This design was run with a modified .lib file in place of the original IHP SG13G2 PDK's. Gate delays, capacitances and power were changed (see the excerpt below), so these are not the results of the original IHP SG13G2. The PDK's .lef, .gds and wire RC files are unchanged.

$ cat config.mk
export PLATFORM = ihp-sg13g2
export DESIGN_NAME = serial_frame_tx
export DESIGN_NICKNAME = d
export VERILOG_FILES = /design/src/rtl/serial_frame_pkg.sv /design/src/rtl/frame_shift_reg.sv /design/src/rtl/serial_frame_tx.sv
export SDC_FILE = /design/constraint.sdc
export NUM_CORES = 1
export LEC_CHECK = 0
export BUFFER_PORTS_ARGS = -buffer_cell sg13g2_buf_2
export CORE_ASPECT_RATIO = 1.25
export CORE_MARGIN = 20
export CORE_UTILIZATION = 55
export CTS_CLUSTER_SIZE = 8
export DETAILED_ROUTE_END_ITERATION = 12
export LIB_FILES = /design/modified/sg13g2_stdcell_typ_1p20V_25C.lib
export PLACE_DENSITY = 0.79
export SLEW_MARGIN = 5
export SYNTH_ARGS = -nofsm -noshare
export SYNTH_HDL_FRONTEND = slang
export SYNTH_HIERARCHICAL = 1
export SYNTH_SLANG_ARGS = --single-unit
$ cat constraint.sdc
create_clock -name clk -period 1.4 [get_ports clk]
set_input_delay 0.21 -clock clk [delete_from_list [all_inputs] [get_ports clk]]
set_output_delay 0.21 -clock clk [all_outputs]
set_load 0.01 [all_outputs]
$ cat src/rtl/serial_frame_pkg.sv
// Shared widths, line constants and state encoding for the single-wire frame serializer.
package serial_frame_pkg;

  localparam int PORT_W = 2;
  localparam int LEN_W  = 4;
  localparam int DATA_W = (1 << LEN_W) - 1;

  localparam logic LINE_IDLE = 1'b1;

  typedef enum logic [2:0] {
    IDLE,
    START,
    PORT,
    LEN,
    DATA,
    GAP
  } tx_state_t;

endpackage

$ cat src/rtl/frame_shift_reg.sv
// Parallel-load, left-shift register; the MSB is always the next bit to put on the line.
module frame_shift_reg #(
  parameter int W = 8
) (
  input  logic         clk,
  input  logic         rst,
  input  logic         load,
  input  logic         shift,
  input  logic [W-1:0] din,
  output logic         msb
);

  logic [W-1:0] sr;

  always_ff @(posedge clk) begin
    if (rst) begin
      sr <= '0;
    end else if (load) begin
      sr <= din;
    end else if (shift) begin
      sr <= sr << 1;
    end
  end

  assign msb = sr[W-1];

endmodule

$ cat src/rtl/serial_frame_tx.sv
// Frame serializer: start bit, port, length and payload fields MSB first, then one idle guard bit.
module serial_frame_tx #(
  parameter int PORT_W = serial_frame_pkg::PORT_W,
  parameter int LEN_W  = serial_frame_pkg::LEN_W,
  parameter int DATA_W = serial_frame_pkg::DATA_W
) (
  input  logic              clk,
  input  logic              rst,
  input  logic              inValid,
  output logic              inReady,
  input  logic [PORT_W-1:0] inPort,
  input  logic [LEN_W-1:0]  inLen,
  input  logic [DATA_W-1:0] inData,
  output logic              serOut,
  output logic              serOutValid,
  output logic              transmitted
);

  import serial_frame_pkg::*;

  localparam int CNT_W = (PORT_W > LEN_W) ? PORT_W : LEN_W;

  tx_state_t          state, state_next;
  logic [CNT_W-1:0]   cnt, cnt_next;
  logic [LEN_W-1:0]   len_l;
  logic               ser, ser_next;
  logic               ser_valid, ser_valid_next;
  logic               done, done_next;
  logic               accept;
  logic               port_shift, len_shift, data_shift;
  logic               port_bit, len_bit, data_bit;
  logic [DATA_W-1:0]  data_aligned;

  assign accept  = inValid && (state == IDLE);
  assign inReady = (state == IDLE);

  // Left-justify the payload so the first bit to send lands in the MSB.
  assign data_aligned = inData << (DATA_W - int'(inLen));

  frame_shift_reg #(.W(PORT_W)) u_port_sr (
    .clk(clk), .rst(rst), .load(accept), .shift(port_shift), .din(inPort), .msb(port_bit)
  );

  frame_shift_reg #(.W(LEN_W)) u_len_sr (
    .clk(clk), .rst(rst), .load(accept), .shift(len_shift), .din(inLen), .msb(len_bit)
  );

  frame_shift_reg #(.W(DATA_W)) u_data_sr (
    .clk(clk), .rst(rst), .load(accept), .shift(data_shift), .din(data_aligned), .msb(data_bit)
  );

  always_ff @(posedge clk) begin
    if (rst) begin
      state     <= IDLE;
      cnt       <= '0;
      len_l     <= '0;
      ser       <= LINE_IDLE;
      ser_valid <= 1'b0;
      done      <= 1'b0;
    end else begin
      state     <= state_next;
      cnt       <= cnt_next;
      ser       <= ser_next;
      ser_valid <= ser_valid_next;
      done      <= done_next;
      if (accept) begin
        len_l <= inLen;
      end
    end
  end

  // Outputs are computed for the state being entered, so the registered line
  // value lines up with the state that owns it.
  always_comb begin
    state_next     = state;
    cnt_next       = cnt;
    ser_next       = LINE_IDLE;
    ser_valid_next = 1'b0;
    done_next      = 1'b0;
    port_shift     = 1'b0;
    len_shift      = 1'b0;
    data_shift     = 1'b0;

    case (state)
      IDLE: begin
        if (inValid) begin
          state_next     = START;
          ser_next       = 1'b0;
          ser_valid_next = 1'b1;
        end
      end
      START: begin
        state_next     = PORT;
        ser_next       = port_bit;
        ser_valid_next = 1'b1;
        port_shift     = 1'b1;
        cnt_next       = CNT_W'(PORT_W - 1);
      end
      PORT: begin
        ser_valid_next = 1'b1;
        if (cnt == '0) begin
          state_next = LEN;
          ser_next   = len_bit;
          len_shift  = 1'b1;
          cnt_next   = CNT_W'(LEN_W - 1);
        end else begin
          ser_next   = port_bit;
          port_shift = 1'b1;
          cnt_next   = cnt - CNT_W'(1);
        end
      end
      LEN: begin
        if (cnt == '0) begin
          if (len_l != '0) begin
            state_next     = DATA;
            ser_next       = data_bit;
            ser_valid_next = 1'b1;
            data_shift     = 1'b1;
            cnt_next       = CNT_W'(len_l) - CNT_W'(1);
          end else begin
            state_next = GAP;
            done_next  = 1'b1;
          end
        end else begin
          ser_next       = len_bit;
          ser_valid_next = 1'b1;
          len_shift      = 1'b1;
          cnt_next       = cnt - CNT_W'(1);
        end
      end
      DATA: begin
        if (cnt == '0) begin
          state_next = GAP;
          done_next  = 1'b1;
        end else begin
          ser_next       = data_bit;
          ser_valid_next = 1'b1;
          data_shift     = 1'b1;
          cnt_next       = cnt - CNT_W'(1);
        end
      end
      GAP: begin
        state_next = IDLE;
      end
      default: begin
        state_next = IDLE;
      end
    endcase
  end

  assign serOut      = ser;
  assign serOutValid = ser_valid;
  assign transmitted = done;

endmodule

$ cat ihp-sg13g2_excerpts/config.mk
# From ihp-sg13g2/config.mk (excerpt)
# A value set with ?= is a default, which the design's own settings replace.
export DONT_USE_CELLS += \
sg13g2_lgcp_1 \
sg13g2_sighold \
sg13g2_slgcp_1 \
sg13g2_dfrbp_2
export IO_PLACER_V ?= Metal2
export IO_PLACER_H ?= Metal3
export CORE_MARGIN ?= 17.5
export PLACE_DENSITY ?= 0.65
export MIN_ROUTING_LAYER    ?= Metal2
export MAX_ROUTING_LAYER    ?= Metal5
$ cat ihp-sg13g2_excerpts/tech.lef
# From ihp-sg13g2/lef/sg13g2_tech.lef (excerpt)
LAYER Metal2
  TYPE ROUTING ;
  DIRECTION VERTICAL ;
  PITCH 0.48 ;
  WIDTH 0.20 ;
END Metal2
LAYER Metal3
  TYPE ROUTING ;
  DIRECTION HORIZONTAL ;
  PITCH 0.42 ;
  WIDTH 0.20 ;
END Metal3
LAYER Metal4
  TYPE ROUTING ;
  DIRECTION VERTICAL ;
  PITCH 0.48 ;
  WIDTH 0.20 ;
END Metal4
LAYER Metal5
  TYPE ROUTING ;
  DIRECTION HORIZONTAL ;
  PITCH 0.42 ;
  WIDTH 0.20 ;
END Metal5
# From ihp-sg13g2/lef/sg13g2_stdcell.lef (excerpt)
SITE CoreSite
  CLASS CORE ;
  SIZE 0.48 BY 3.78 ;
END CoreSite
$ cat ihp-sg13g2_excerpts/setRC.tcl
# From ihp-sg13g2/setRC.tcl (excerpt)
# Resistance in kohm and capacitance in pF, per um of wire. Final timing uses extracted values instead.
set_layer_rc -layer Metal2 -resistance 2.53519E-03 -capacitance 1.69121E-04
set_layer_rc -layer Metal3 -resistance 1.54329E-03 -capacitance 1.82832E-04
set_layer_rc -layer Metal4 -resistance 6.31424E-04 -capacitance 1.66454E-04
set_layer_rc -layer Metal5 -resistance 6.84051E-04 -capacitance 8.57431E-05
set_wire_rc -signal -resistance 2.07259E-03 -capacitance 1.73072E-04
set_wire_rc -clock -resistance 2.48603E-03 -capacitance 1.44812E-04
$ cat ihp-sg13g2_excerpts/modified/cells.lib
/* modified .lib (not the original values) */
/* Excerpt of the modified library that the flow read. It holds, for a selection of cell families,
   the type with the most instances after synthesis of the first run. It also covers part of the
   worst setup path after layout of the first run. Some of that path's arcs have their delay table,
   with only the index points near the path's slews and loads. Where several tables fit an arc's
   edges, the slowest sets its delay; tables that set no delay on this path are left out. The other
   tables are samples, cut to their first index points. Everything else is left out. */
/* /design/modified/sg13g2_stdcell_typ_1p20V_25C.lib (modified) */
library (sg13g2_stdcell_typ_1p20V_25C) {
  delay_model : table_lookup;
  capacitive_load_unit (1,pf);
  leakage_power_unit : "1pW";
  time_unit : "1ns";
  voltage_unit : "1V";
  nom_voltage : 1.2;
  power_lut_template (POWER_7x7ds1) {
    variable_1 : input_transition_time;
    variable_2 : total_output_net_capacitance;
  }
  lu_table_template (TIMING_DELAY_7x7ds1) {
    variable_1 : input_net_transition;
    variable_2 : total_output_net_capacitance;
  }
  power_lut_template (passive_POWER_7x1ds1) {
    variable_1 : input_transition_time;
  }
  cell (sg13g2_a21oi_1) {
    area : 9.072;
    cell_leakage_power : 54.949;
    pin (Y) {
      direction : "output";
      function : "!((A1*A2)+B1)";
      timing () {
        related_pin : "A1";
        timing_sense : negative_unate;
        timing_type : combinational;
        cell_rise (TIMING_DELAY_7x7ds1) {
          index_1 ("0.0186, 0.0966");
          index_2 ("0.001, 0.0234");
          values ( \
            "0.0469102, 0.178703", \
            "0.0726478, 0.211162" \
          );
        }
      }
    }
    pin (A1) {
      direction : "input";
      capacitance : 0.00280295;
    }
    pin (A2) {
      direction : "input";
      capacitance : 0.00283603;
    }
    pin (B1) {
      direction : "input";
      capacitance : 0.00267681;
    }
  }
  cell (sg13g2_and2_1) {
    area : 9.072;
    cell_leakage_power : 79.8138;
    pin (X) {
      direction : "output";
      function : "(A*B)";
    }
    pin (A) {
      direction : "input";
      capacitance : 0.00203405;
    }
    pin (B) {
      direction : "input";
      capacitance : 0.0020289;
    }
  }
  cell (sg13g2_and3_2) {
    area : 12.7008;
    pin (X) {
      direction : "output";
      function : "(A*B*C)";
      timing () {
        related_pin : "C";
        timing_sense : positive_unate;
        timing_type : combinational;
        cell_rise (TIMING_DELAY_7x7ds1) {
          index_1 ("0.0186, 0.0966");
          index_2 ("0.001, 0.0468");
          values ( \
            "0.101259, 0.173276", \
            "0.125577, 0.197818" \
          );
        }
      }
    }
    pin (A) {
      direction : "input";
      capacitance : 0.00204357;
    }
    pin (B) {
      direction : "input";
      capacitance : 0.00201917;
    }
    pin (C) {
      direction : "input";
      capacitance : 0.00202227;
    }
  }
  cell (sg13g2_buf_1) {
    area : 7.2576;
    cell_leakage_power : 76.1187;
    pin (X) {
      direction : "output";
      function : "A";
      timing () {
        related_pin : "A";
        timing_sense : positive_unate;
        timing_type : combinational;
        cell_rise (TIMING_DELAY_7x7ds1) {
          index_1 ("0.0966, 0.174");
          index_2 ("0.001, 0.0234");
          values ( \
            "0.0896122, 0.161166", \
            "0.112091, 0.184441" \
          );
        }
      }
    }
    pin (A) {
      direction : "input";
      capacitance : 0.00194652;
    }
  }
  cell (sg13g2_dfrbpq_1) {
    area : 48.9888;
    cell_leakage_power : 250.153;
    pin (Q) {
      direction : "output";
      function : "IQ";
      timing () {
        related_pin : "CLK";
        timing_sense : non_unate;
        timing_type : rising_edge;
        cell_rise (TIMING_DELAY_7x7ds1) {
          index_1 ("0.0186, 0.0966");
          index_2 ("0.0234, 0.039");
          values ( \
            "0.259221, 0.3099", \
            "0.303851, 0.354667" \
          );
        }
      }
    }
    pin (CLK) {
      direction : "input";
      capacitance : 0.00213265;
      internal_power () {
        rise_power (passive_POWER_7x1ds1) {
          index_1 ("0.0186, 0.0966, 0.174");
          values ( \
            "0.00729089, 0.00703593, 0.00705335" \
          );
        }
      }
    }
    pin (D) {
      direction : "input";
      capacitance : 0.00109311;
    }
    pin (RESET_B) {
      direction : "input";
      capacitance : 0.00391673;
    }
    ff (IQ,IQN) {
      clear : "RESET_B'";
      clocked_on : "CLK";
      next_state : "D";
    }
  }
  cell (sg13g2_inv_1) {
    area : 5.4432;
    cell_leakage_power : 40.9521;
    pin (Y) {
      direction : "output";
      function : "!(A)";
      timing () {
        related_pin : "A";
        timing_sense : negative_unate;
        timing_type : combinational;
        cell_rise (TIMING_DELAY_7x7ds1) {
          index_1 ("0.0186, 0.0966, 0.174");
          index_2 ("0.001, 0.0234, 0.039");
          values ( \
            "0.0193308, 0.0798031, 0.120449", \
            "0.0374434, 0.119736, 0.162001", \
            "0.0464917, 0.151368, 0.198563" \
          );
        }
      }
    }
    pin (A) {
      direction : "input";
      capacitance : 0.00200722;
    }
  }
  cell (sg13g2_mux2_1) {
    area : 18.144;
    cell_leakage_power : 243.876;
    pin (X) {
      direction : "output";
      function : "(!S*A0)+(S*A1)";
      internal_power () {
        related_pin : "S";
        rise_power (POWER_7x7ds1) {
          index_1 ("0.0186, 0.0966, 0.174");
          index_2 ("0.001, 0.0234, 0.039");
          values ( \
            "0.0115275, 0.0120109, 0.0120458", \
            "0.0114115, 0.0118703, 0.0119445", \
            "0.0113719, 0.0117408, 0.011819" \
          );
        }
      }
    }
    pin (A0) {
      direction : "input";
      capacitance : 0.002002;
    }
    pin (A1) {
      direction : "input";
      capacitance : 0.00207692;
    }
    pin (S) {
      direction : "input";
      capacitance : 0.00363622;
    }
  }
  cell (sg13g2_mux2_2) {
    area : 19.9584;
    pin (X) {
      direction : "output";
      function : "(!S*A0)+(S*A1)";
      timing () {
        related_pin : "S";
        timing_sense : negative_unate;
        timing_type : combinational;
        when : "(A0 * !A1)";
        cell_fall (TIMING_DELAY_7x7ds1) {
          index_1 ("0.0966, 0.174, 0.3294");
          index_2 ("0.001, 0.0468, 0.078");
          values ( \
            "0.202983, 0.285771, 0.325503", \
            "0.225355, 0.30794, 0.347847", \
            "0.257529, 0.340068, 0.379775" \
          );
        }
      }
    }
    pin (A0) {
      direction : "input";
      capacitance : 0.0019959;
    }
    pin (A1) {
      direction : "input";
      capacitance : 0.00207019;
    }
    pin (S) {
      direction : "input";
      capacitance : 0.00363037;
    }
  }
  cell (sg13g2_nand2_1) {
    area : 7.2576;
    pin (Y) {
      direction : "output";
      function : "!(A*B)";
      timing () {
        related_pin : "B";
        timing_sense : negative_unate;
        timing_type : combinational;
        cell_fall (TIMING_DELAY_7x7ds1) {
          index_1 ("0.0186, 0.0966");
          index_2 ("0.001, 0.0234");
          values ( \
            "0.0329572, 0.120485", \
            "0.0561127, 0.155156" \
          );
        }
      }
    }
    pin (A) {
      direction : "input";
      capacitance : 0.00225103;
    }
    pin (B) {
      direction : "input";
      capacitance : 0.00232293;
    }
  }
  cell (sg13g2_nand2b_1) {
    area : 9.072;
    cell_leakage_power : 78.457;
    pin (Y) {
      direction : "output";
      function : "!(!A_N*B)";
    }
    pin (A_N) {
      direction : "input";
      capacitance : 0.0017489;
    }
    pin (B) {
      direction : "input";
      capacitance : 0.00235979;
    }
  }
  cell (sg13g2_nor2_1) {
    area : 7.2576;
    cell_leakage_power : 82.0943;
    pin (Y) {
      direction : "output";
      function : "!(A+B)";
    }
    pin (A) {
      direction : "input";
      capacitance : 0.00301027;
    }
    pin (B) {
      direction : "input";
      capacitance : 0.00288987;
    }
  }
  cell (sg13g2_nor2b_1) {
    area : 9.072;
    pin (Y) {
      direction : "output";
      function : "!(A+!B_N)";
      timing () {
        related_pin : "B_N";
        timing_sense : positive_unate;
        timing_type : combinational;
        cell_rise (TIMING_DELAY_7x7ds1) {
          index_1 ("0.0966, 0.174, 0.3294");
          index_2 ("0.001, 0.0234, 0.039");
          values ( \
            "0.0822346, 0.184848, 0.255104", \
            "0.0990514, 0.201806, 0.272036", \
            "0.122975, 0.226351, 0.296744" \
          );
        }
      }
    }
    pin (A) {
      direction : "input";
      capacitance : 0.00289425;
    }
    pin (B_N) {
      direction : "input";
      capacitance : 0.00224327;
    }
  }
  cell (sg13g2_o21ai_1) {
    area : 9.072;
    cell_leakage_power : 88.648;
    pin (Y) {
      direction : "output";
      function : "!((A1+A2)*B1)";
      timing () {
        related_pin : "A2";
        timing_sense : negative_unate;
        timing_type : combinational;
        cell_rise (TIMING_DELAY_7x7ds1) {
          index_1 ("0.0186, 0.0966");
          index_2 ("0.001, 0.0234, 0.039");
          values ( \
            "0.0485416, 0.179582, 0.268701", \
            "0.0729548, 0.209153, 0.298564" \
          );
        }
      }
      internal_power () {
        related_pin : "B1";
        rise_power (POWER_7x7ds1) {
          index_1 ("0.0186, 0.0966, 0.174");
          index_2 ("0.001, 0.0234, 0.039");
          values ( \
            "0.00126008, 0.0016422, 0.00163653", \
            "0.00114597, 0.00146658, 0.00149558", \
            "0.00125629, 0.00135895, 0.00146041" \
          );
        }
      }
    }
    pin (A1) {
      direction : "input";
      capacitance : 0.00259609;
    }
    pin (A2) {
      direction : "input";
      capacitance : 0.00257226;
    }
    pin (B1) {
      direction : "input";
      capacitance : 0.00247142;
    }
  }
  cell (sg13g2_or3_1) {
    area : 12.7008;
    cell_leakage_power : 64.6192;
    pin (X) {
      direction : "output";
      function : "(A+B+C)";
      timing () {
        related_pin : "A";
        timing_sense : positive_unate;
        timing_type : combinational;
        cell_rise (TIMING_DELAY_7x7ds1) {
          index_1 ("0.0186, 0.0966");
          index_2 ("0.001, 0.0234, 0.039");
          values ( \
            "0.065202, 0.133519, 0.177666", \
            "0.106496, 0.175212, 0.219318" \
          );
        }
      }
    }
    pin (A) {
      direction : "input";
      capacitance : 0.00249046;
    }
    pin (B) {
      direction : "input";
      capacitance : 0.00242652;
    }
    pin (C) {
      direction : "input";
      capacitance : 0.00230696;
    }
  }
  cell (sg13g2_tiehi) {
    area : 7.2576;
    cell_leakage_power : 49.3562;
    pin (L_HI) {
      direction : "output";
      function : "1";
    }
  }
  cell (sg13g2_xnor2_1) {
    area : 14.5152;
    cell_leakage_power : 165.552;
    pin (Y) {
      direction : "output";
      function : "!(A^B)";
      timing () {
        related_pin : "A";
        timing_sense : non_unate;
        timing_type : combinational;
        cell_rise (TIMING_DELAY_7x7ds1) {
          index_1 ("0.0186, 0.0966");
          index_2 ("0.001, 0.0234, 0.039");
          values ( \
            "0.0505884, 0.173366, 0.257003", \
            "0.0762022, 0.203282, 0.287257" \
          );
        }
      }
    }
    pin (A) {
      direction : "input";
      capacitance : 0.00567801;
    }
    pin (B) {
      direction : "input";
      capacitance : 0.00513919;
    }
  }
}
# results with the modified .lib
# Use of the excerpt's cells after synthesis of the first run
# synth_cell_usage
cell_type,n,area_um2
mux2_1,41,743.9
dfrbpq_1,35,1714.6
nor2_1,32,232.2
o21ai_1,31,281.2
nand2b_1,23,208.7
nand2_1,16,116.1
a21oi_1,13,117.9
inv_1,11,59.9
and2_1,9,81.6
nor2b_1,9,81.6
buf_1,8,58.1
mux2_2,5,99.8
tiehi,4,29.0
or3_1,2,25.4
xnor2_1,1,14.5
and3_2,1,12.7
types not in the excerpt (17),62,975.7
total,303,4853.1

# Slew, load and delay along the final worst setup path of the first run
# Loads are pin plus wire capacitance. Wire resistance can move a delay away from a plain table lookup.
# layout_launch
path_type,reg2reg
launch_clock_arrival_ns,0.2343
# layout_arcs
cell_type,pins,edges,wire_delay_in_ns,input_transition_ns,fanout,load_pF,cell_delay_ns,t_out_ns
dfrbpq_1,CLK->Q,rise->rise,0.0000,0.0413,7,0.0286,0.2888,0.5231
nor2b_1,B_N->Y,rise->rise,0.0005,0.1424,2,0.0081,0.1248,0.6484
and3_2,C->X,rise->rise,0.0000,0.0731,2,0.0079,0.1292,0.7777
nand2_1,B->Y,rise->fall,0.0001,0.0368,1,0.0042,0.0513,0.8290
o21ai_1,B1->Y,fall->rise,0.0000,0.0372,3,0.0127,0.0620,0.8911
buf_1,A->X,rise->rise,0.0002,0.1327,4,0.0221,0.1676,1.0588
mux2_2,S->X,rise->fall,0.0004,0.1058,1,0.0068,0.2161,1.2753
o21ai_1,A2->Y,fall->rise,0.0001,0.0442,1,0.0038,0.0734,1.3488
nor2_1,B->Y,rise->fall,0.0000,0.0634,1,0.0028,0.0309,1.3796
# layout_capture
arrival_ns,1.3796
required_time_ns,1.5011
slack_ns,0.1214

# results with the modified .lib
==> results of run 1 <==
## area by class of cell
cell class              instances  area (sq um)
fillers                       474          3110
multi-input cells             232          2680
flip-flops and latches         35          1710
repair buffers                 66           535
tie cells                      35           254
clock buffers                  14           176
inverters                      11          59.9
## worst max path at each step
stage	startpoint	end	slack (ns)	cells past startpoint
after floorplan	cnt[1]	u_data_sr/sr[10]	0.07	10
after global placement	inLen[0]	u_data_sr/sr[11]	0.08	10
after detailed placement	inLen[0]	u_data_sr/sr[11]	0.08	10
after CTS	state[0]	u_data_sr/sr[1]	0.08	8
after global routing	state[0]	u_data_sr/sr[14]	0.002	8
final	state[0]	u_data_sr/sr[14]	0.12	8
## synth_stat cells (all sizes together)
library cell / n / area (sq um)
nand2b: 23 / 209
a221oi: 1 / 14.5
dfrbpq: 35 / 1710
and3: 6 / 76.2
or2: 2 / 18.1
a21oi: 13 / 118
nor3: 5 / 45.4
xnor2: 1 / 14.5
nor2: 32 / 232
o21ai: 31 / 281
buf: 21 / 374
tiehi: 4 / 29.0
mux2: 46 / 844
and2: 9 / 81.6
nor4: 4 / 65.3
inv: 11 / 59.9
or3: 2 / 25.4
a22oi: 11 / 119
mux4: 4 / 152
nand3b: 1 / 12.7
nand3: 8 / 72.6
nand4: 3 / 32.7
nand2: 17 / 127
a21o: 3 / 38.1
xor2: 1 / 14.5
nor2b: 9 / 81.6
## worst reg2reg max path: cells and delay by family, from the launching register on
family,cells,stage delay [ns]
AO/OA/AOI/OAI,2,0.13
buffers and inverters,1,0.17
flip-flops,1,0.29
multiplexers,1,0.22
AND/OR/NAND/NOR,4,0.34
## report_power, final
| part | internal (mW) | switching, mW | total, mW |
|---|---|---|---|
| combinational | 0.386 | 0.349 | 0.735 |
| sequential | 1.01 | 0.0515 | 1.06 |
| clock | 0.365 | 0.203 | 0.569 |
| total | 1.76 | 0.604 | 2.37 |
## cells by family (layout without fill, tap and decap cells)
group | after synthesis | count (layout) | synth area share
AO/OA/AOI/OAI | 59 | 59 | 0.118
XOR/XNOR | 2 | 2 | 0.00598
buffers and inverters | 32 | 91 | 0.0894
flip-flops | 35 | 35 | 0.353
multiplexers | 50 | 50 | 0.205
other | 4 | 35 | 0.00598
AND/OR/NAND/NOR | 121 | 121 | 0.222
## metrics by stage
step / hold WS, ns / power (mW) / std cells
2_1_floorplan: 0.266 / 1.64 / 334
3_3_place_gp: 0.344 / 1.78 / 379
3_5_place_dp: 0.358 / 1.80 / 379
4_1_cts: 0.145 / 2.37 / 393
5_1_grt: 0.143 / 2.52 / 393
6_report: 0.154 / 2.37 / 393
## registers in the layout, summed over array words and instances, names as in the netlist
name / cells
cnt: 4
serOutValid: 1
len_l: 4
transmitted: 1
u_len_sr/sr: 4
state: 3
u_port_sr/sr: 2
serOut: 1
u_data_sr/sr: 15
## what timing repair did
action                                  CTS  global route
endpoints found under the setup margin    0             4
hold buffers                              0             0
resized for setup                         0             3
hold endpoints to repair                  0             0
## layer usage
metal,vias to the layer above,GRT usage
Metal2,981,0.187
Metal1,1226,-
Metal3,39,0.0879
Metal5,-,0
Metal4,0,0
==> results_dict.tcl, run 1 <==
set metrics [dict create \
    holdPathEnd "u_data_sr/sr[13]" \
    critPathMaxStageDelay_ns 0.29 \
    die_y_um 145 \
    yosysWarnings 6 \
    initial_core_util 0.569 \
    routed_wl_um 8140 \
    num_tap_cells 0 \
    critPathTopFamily "simple AND/OR/NAND/NOR gates" \
    rsz0062_at_grt "no" \
    coreArea_sq_mm 0.00852 \
    yosysUniqueCellTypes 33 \
    cts_root_buf "buf_4" \
    grt_usage 0.0656 \
    cap_violations 0 \
    timing.rr.end "u_data_sr/sr[14]" \
    arrival_ns 1.38 \
    worst_path_most_repeated_cell "o21ai_1" \
    finalCritPeriodShare 0.913 \
    wl_metal4_um 289 \
    globalplace.congestion 0.512 \
    hp-start "rst" \
    pin_count 28 \
    core.rowCount 27 \
    ant_nets 0 \
    path_max_fanout 7 \
    leakage_nw 173 \
    syn_inst 303 \
    cts_setup_buffers 0 \
    r2r_slack_ns 0.12 \
    port_buffers 27 \
    fmax_mhz 782 \
    crit_type "reg -> reg" \
    cts_max_path_buffers 2 \
    fin_area_sq_mm 0.00542 \
    finalSetupTns_ns 0 \
    crit_buf_inv 1 \
    grt_overflow 0 \
    ys_seq_area_frac 0.353 \
    period_needed_ns 1.28 \
    layout_commonest_cell "mux2_1" \
    irDropWorstVdd_mv 4.02 \
    hold_violations 0 \
    die_x_um 124 \
    grt_pass1_wl_um 13600 \
    crit_chain "nor2b_1 > and3_2 > nand2_1 > o21ai_1 > buf_1 > mux2_2 > o21ai_1 > nor2_1" \
    fin_nets 414 \
    fin_util 0.635 \
    status "finished clean" \
    slowest_stage "dfrbpq_1" \
    fp.dieArea_sq_mm 0.0180 \
    dp_hpwl_um 6750 \
    top_layer "Metal4" \
    worst-slew-pin-transition_ns 0.213 \
    end_kind "flop" \
    clock_latency_ns 0.23 \
    first_pass_iters 4 \
    drc_errors 0 \
    grt_max_degree 9 \
    synth_area_per_cell_sq_um 16.0 \
    worst_slack_ns 0.121 \
    drtIter0Drc 109 \
    ys_ff_latch 35 \
    slew-limit-headroom 0.915 \
    min-delay-path-class "in -> reg" \
    critPathLaunchType "flop" \
    cts_max_level 3 \
    r2r_cells 8 \
    synth_area_sq_mm 0.00485 \
    drive_gt1_frac 0.137 \
    wl_per_cell_um 20.7 \
    antenna_found_initial 0 \
    cp.required_ns 1.50 \
    power.density_mw_per_mm2 437 \
    diodes 0 \
    drt-metal2-wl_um 4910 \
    pre_cts_ws_ns 0.0758 \
    cts.sinks 35 \
    cts_tree "built" \
    dpl-instance-area_sq_mm 0.00523 \
    clock-skew-final_ns 0.00440 \
    vias_per_cell 5.72 \
    vias 2246 \
    rr_startpoint "state[0]" \
    clkTransAtPathRegs_ns 0.04 \
    drv_fanout 0 \
    cts_buffers 9 \
    worstHoldPathCells 2 \
    area_growth_pct 11.6 \
    final_cell_mix "mux2_1 (41), buf_2 (36), dfrbpq_1 (35), tiehi (35), buf_1 (35)" \
    metal3_length_um 2940 \
    setup_violations 0 \
    timing.final.max_slew_violations 0 \
    grt_pass1_vias 2277 \
]
Note: power is estimated with default switching activity, not from simulation.
==> run 2, diff against run 1 <==
- CORE_UTILIZATION: 55 -> 56
- CTS_BUF_LIST: unset -> sg13g2_buf_4 sg13g2_buf_8
- PLACE_DENSITY: 0.79 -> 0.8
# results with the modified .lib
==> run 2 against run 1 <==
Effect of this change: first-iteration DRC count is 4.6% higher; via count is 1.6% higher; sequential cell count stayed put; clock power is 12% lower; critical endpoint is now cnt[1].
==> results_dict.tcl, run 2 (synthesis results as in run 1) <==
set metrics [dict create \
    status "finished clean" \
    fp.dieArea_sq_mm 0.0178 \
    cts.sinks 35 \
    port_buffers 27 \
    timing.final.max_slew_violations 0 \
    antenna_found_initial 0 \
    wl_per_cell_um 20.7 \
    power.internal_mw 1.69 \
    cts_setup_buffers 0 \
    die_x_um 123 \
    cap_violations 0 \
    finalCritPeriodShare 0.929 \
    critPathMaxStageDelay_ns 0.23 \
    r2r_cells 7 \
    rsz0062_at_grt "no" \
    routed_wl_um 8080 \
    hold_buffers 0 \
    die_y_um 144 \
    crit_path_start "cnt[3]" \
    pin_count 28 \
    setup_violations 0 \
    largest_register_ffs 15 \
    crit_type "reg -> reg" \
    leakage_nw 157 \
    clkTransAtPathRegs_ns 0.04 \
    p_switching_mw 0.609 \
    vias 2283 \
    crit_end "cnt[1]" \
    rr_startpoint "cnt[3]" \
    fin_hold_ws_ns 0.144 \
    finalSetupTns_ns 0 \
    p_seq_frac 0.461 \
    clock_latency_ns 0.23 \
    path_depth 7 \
    first_pass_iters 4 \
    cts_max_path_buffers 2 \
    drc_errors 0 \
    min-delay-path-class "in -> reg" \
    cts_root_buf "buf_4" \
    initial_core_util 0.595 \
    num_tap_cells 0 \
    cts_tree "built" \
    grt_usage 0.0654 \
    vias_per_cell 5.84 \
    p_comb_frac 0.322 \
    period_needed_ns 1.30 \
    drtIter0Drc 114 \
    pwr-share-clk 0.217 \
    slowest_stage "dfrbpq_1" \
    drive_gt1_frac 0.136 \
    cts_max_level 3 \
    arrival_ns 1.37 \
    irDropWorstVdd_mv 5.15 \
    end_kind "flop" \
    grt_max_degree 9 \
    final_cell_mix "mux2_1 (41), dfrbpq_1 (35), tiehi (35), buf_2 (35), nor2_1 (32)" \
    critPathLaunchType "flop" \
    cp.required_ns 1.47 \
    cts_buffers 9 \
    globalplace.congestion 0.514 \
    r2r_slack_ns 0.1 \
    worst-slew-pin-transition_ns 0.224 \
    core.rowCount 26 \
    timing.rr.end "cnt[1]" \
    power.density_mw_per_mm2 427 \
    path_max_fanout 8 \
    crit_chain "nor4_2 > buf_1 > buf_1 > nand4_1 > nand4_1 > a22oi_1 > a21oi_1" \
    swShare 0.264 \
    grt_pass1_wl_um 13500 \
    crit_buf_inv 2 \
    worstHoldPathCells 2 \
    diodes 0 \
    critPathTopFamily "simple AND/OR/NAND/NOR gates" \
    coreArea_sq_mm 0.00816 \
    drv_fanout 0 \
    cts_resized 0 \
    grt_pass1_vias 2250 \
    hold_violations 0 \
    clock-skew-final_ns 0.00887 \
    regMostFlops "u_data_sr/sr" \
    ant_nets 0 \
    slew-limit-headroom 0.910 \
    dp_hpwl_um 6530 \
    area_growth_pct 11.1 \
    fin_nets 412 \
    layout_commonest_cell "mux2_1" \
    grt_overflow 0 \
    fmax_mhz 769 \
]
run 2: worst reg2reg max path, stage by stage, from the launching register on:
cell	delay [ns]
dfrbpq_1	0.23
nor4_2	0.13
buf_1	0.15
buf_1	0.19
nand4_1	0.13
nand4_1	0.12
a22oi_1	0.10
a21oi_1	0.09
run 2: final cells by class:
type / count / area, sq um
sequential: 35 / 1710
fill: 431 / 2770
clock buffer: 9 / 131
timing repair buffer: 64 / 528
tie: 35 / 254
multi-input combinational: 232 / 2680
clock inverter: 5 / 27.2
inverter: 11 / 59.9
run 2: worst min-delay path by stage:
stage / from / endpoint / slack, ns
floorplan: rst / u_data_sr/sr[0] / 0.27
global placement: len_l[3] / len_l[3] / 0.35
detailed placement: len_l[3] / cnt[3] / 0.35
CTS: rst / u_data_sr/sr[14] / 0.13
global route: rst / u_data_sr/sr[14] / 0.12
finish: rst / u_data_sr/sr[14] / 0.14
run 2: stage by stage:
| stage | area [sq um] | worst slack (ns) | cells | power [mW] | utilization |
|---|---|---|---|---|---|
| 2_1_floorplan | 5080 | 0.0705 | 334 | 1.64 | - |
| 3_3_place_gp | 5230 | 0.116 | 377 | 1.79 | 0.641 |
| 3_5_place_dp | 5230 | 0.0987 | 377 | 1.81 | 0.641 |
| 4_1_cts | 5390 | 0.116 | 391 | 2.32 | 0.661 |
| 5_1_grt | 5390 | 0.00284 | 391 | 2.45 | 0.661 |
| 6_report | 5390 | 0.0989 | 391 | 2.30 | 0.661 |
run 2: routing by layer:
metal | up-vias | wire length (um) | track usage
Metal1 | 1222 | - | -
Metal2 | 985 | 4670 | 0.183
Metal3 | 74 | 2950 | 0.0872
Metal4 | 2 | 449 | 0.00365
Metal5 | - | 13 | 0
run 2: power by group through the flow:
stage               logic [mW]  clock network [mW]  registers [mW]
floorplan                0.581                   0            1.06
global placement         0.715                   0            1.07
detailed placement       0.733                   0            1.07
CTS                      0.737               0.517            1.06
global route             0.815               0.561            1.07
finish                   0.741               0.499            1.06
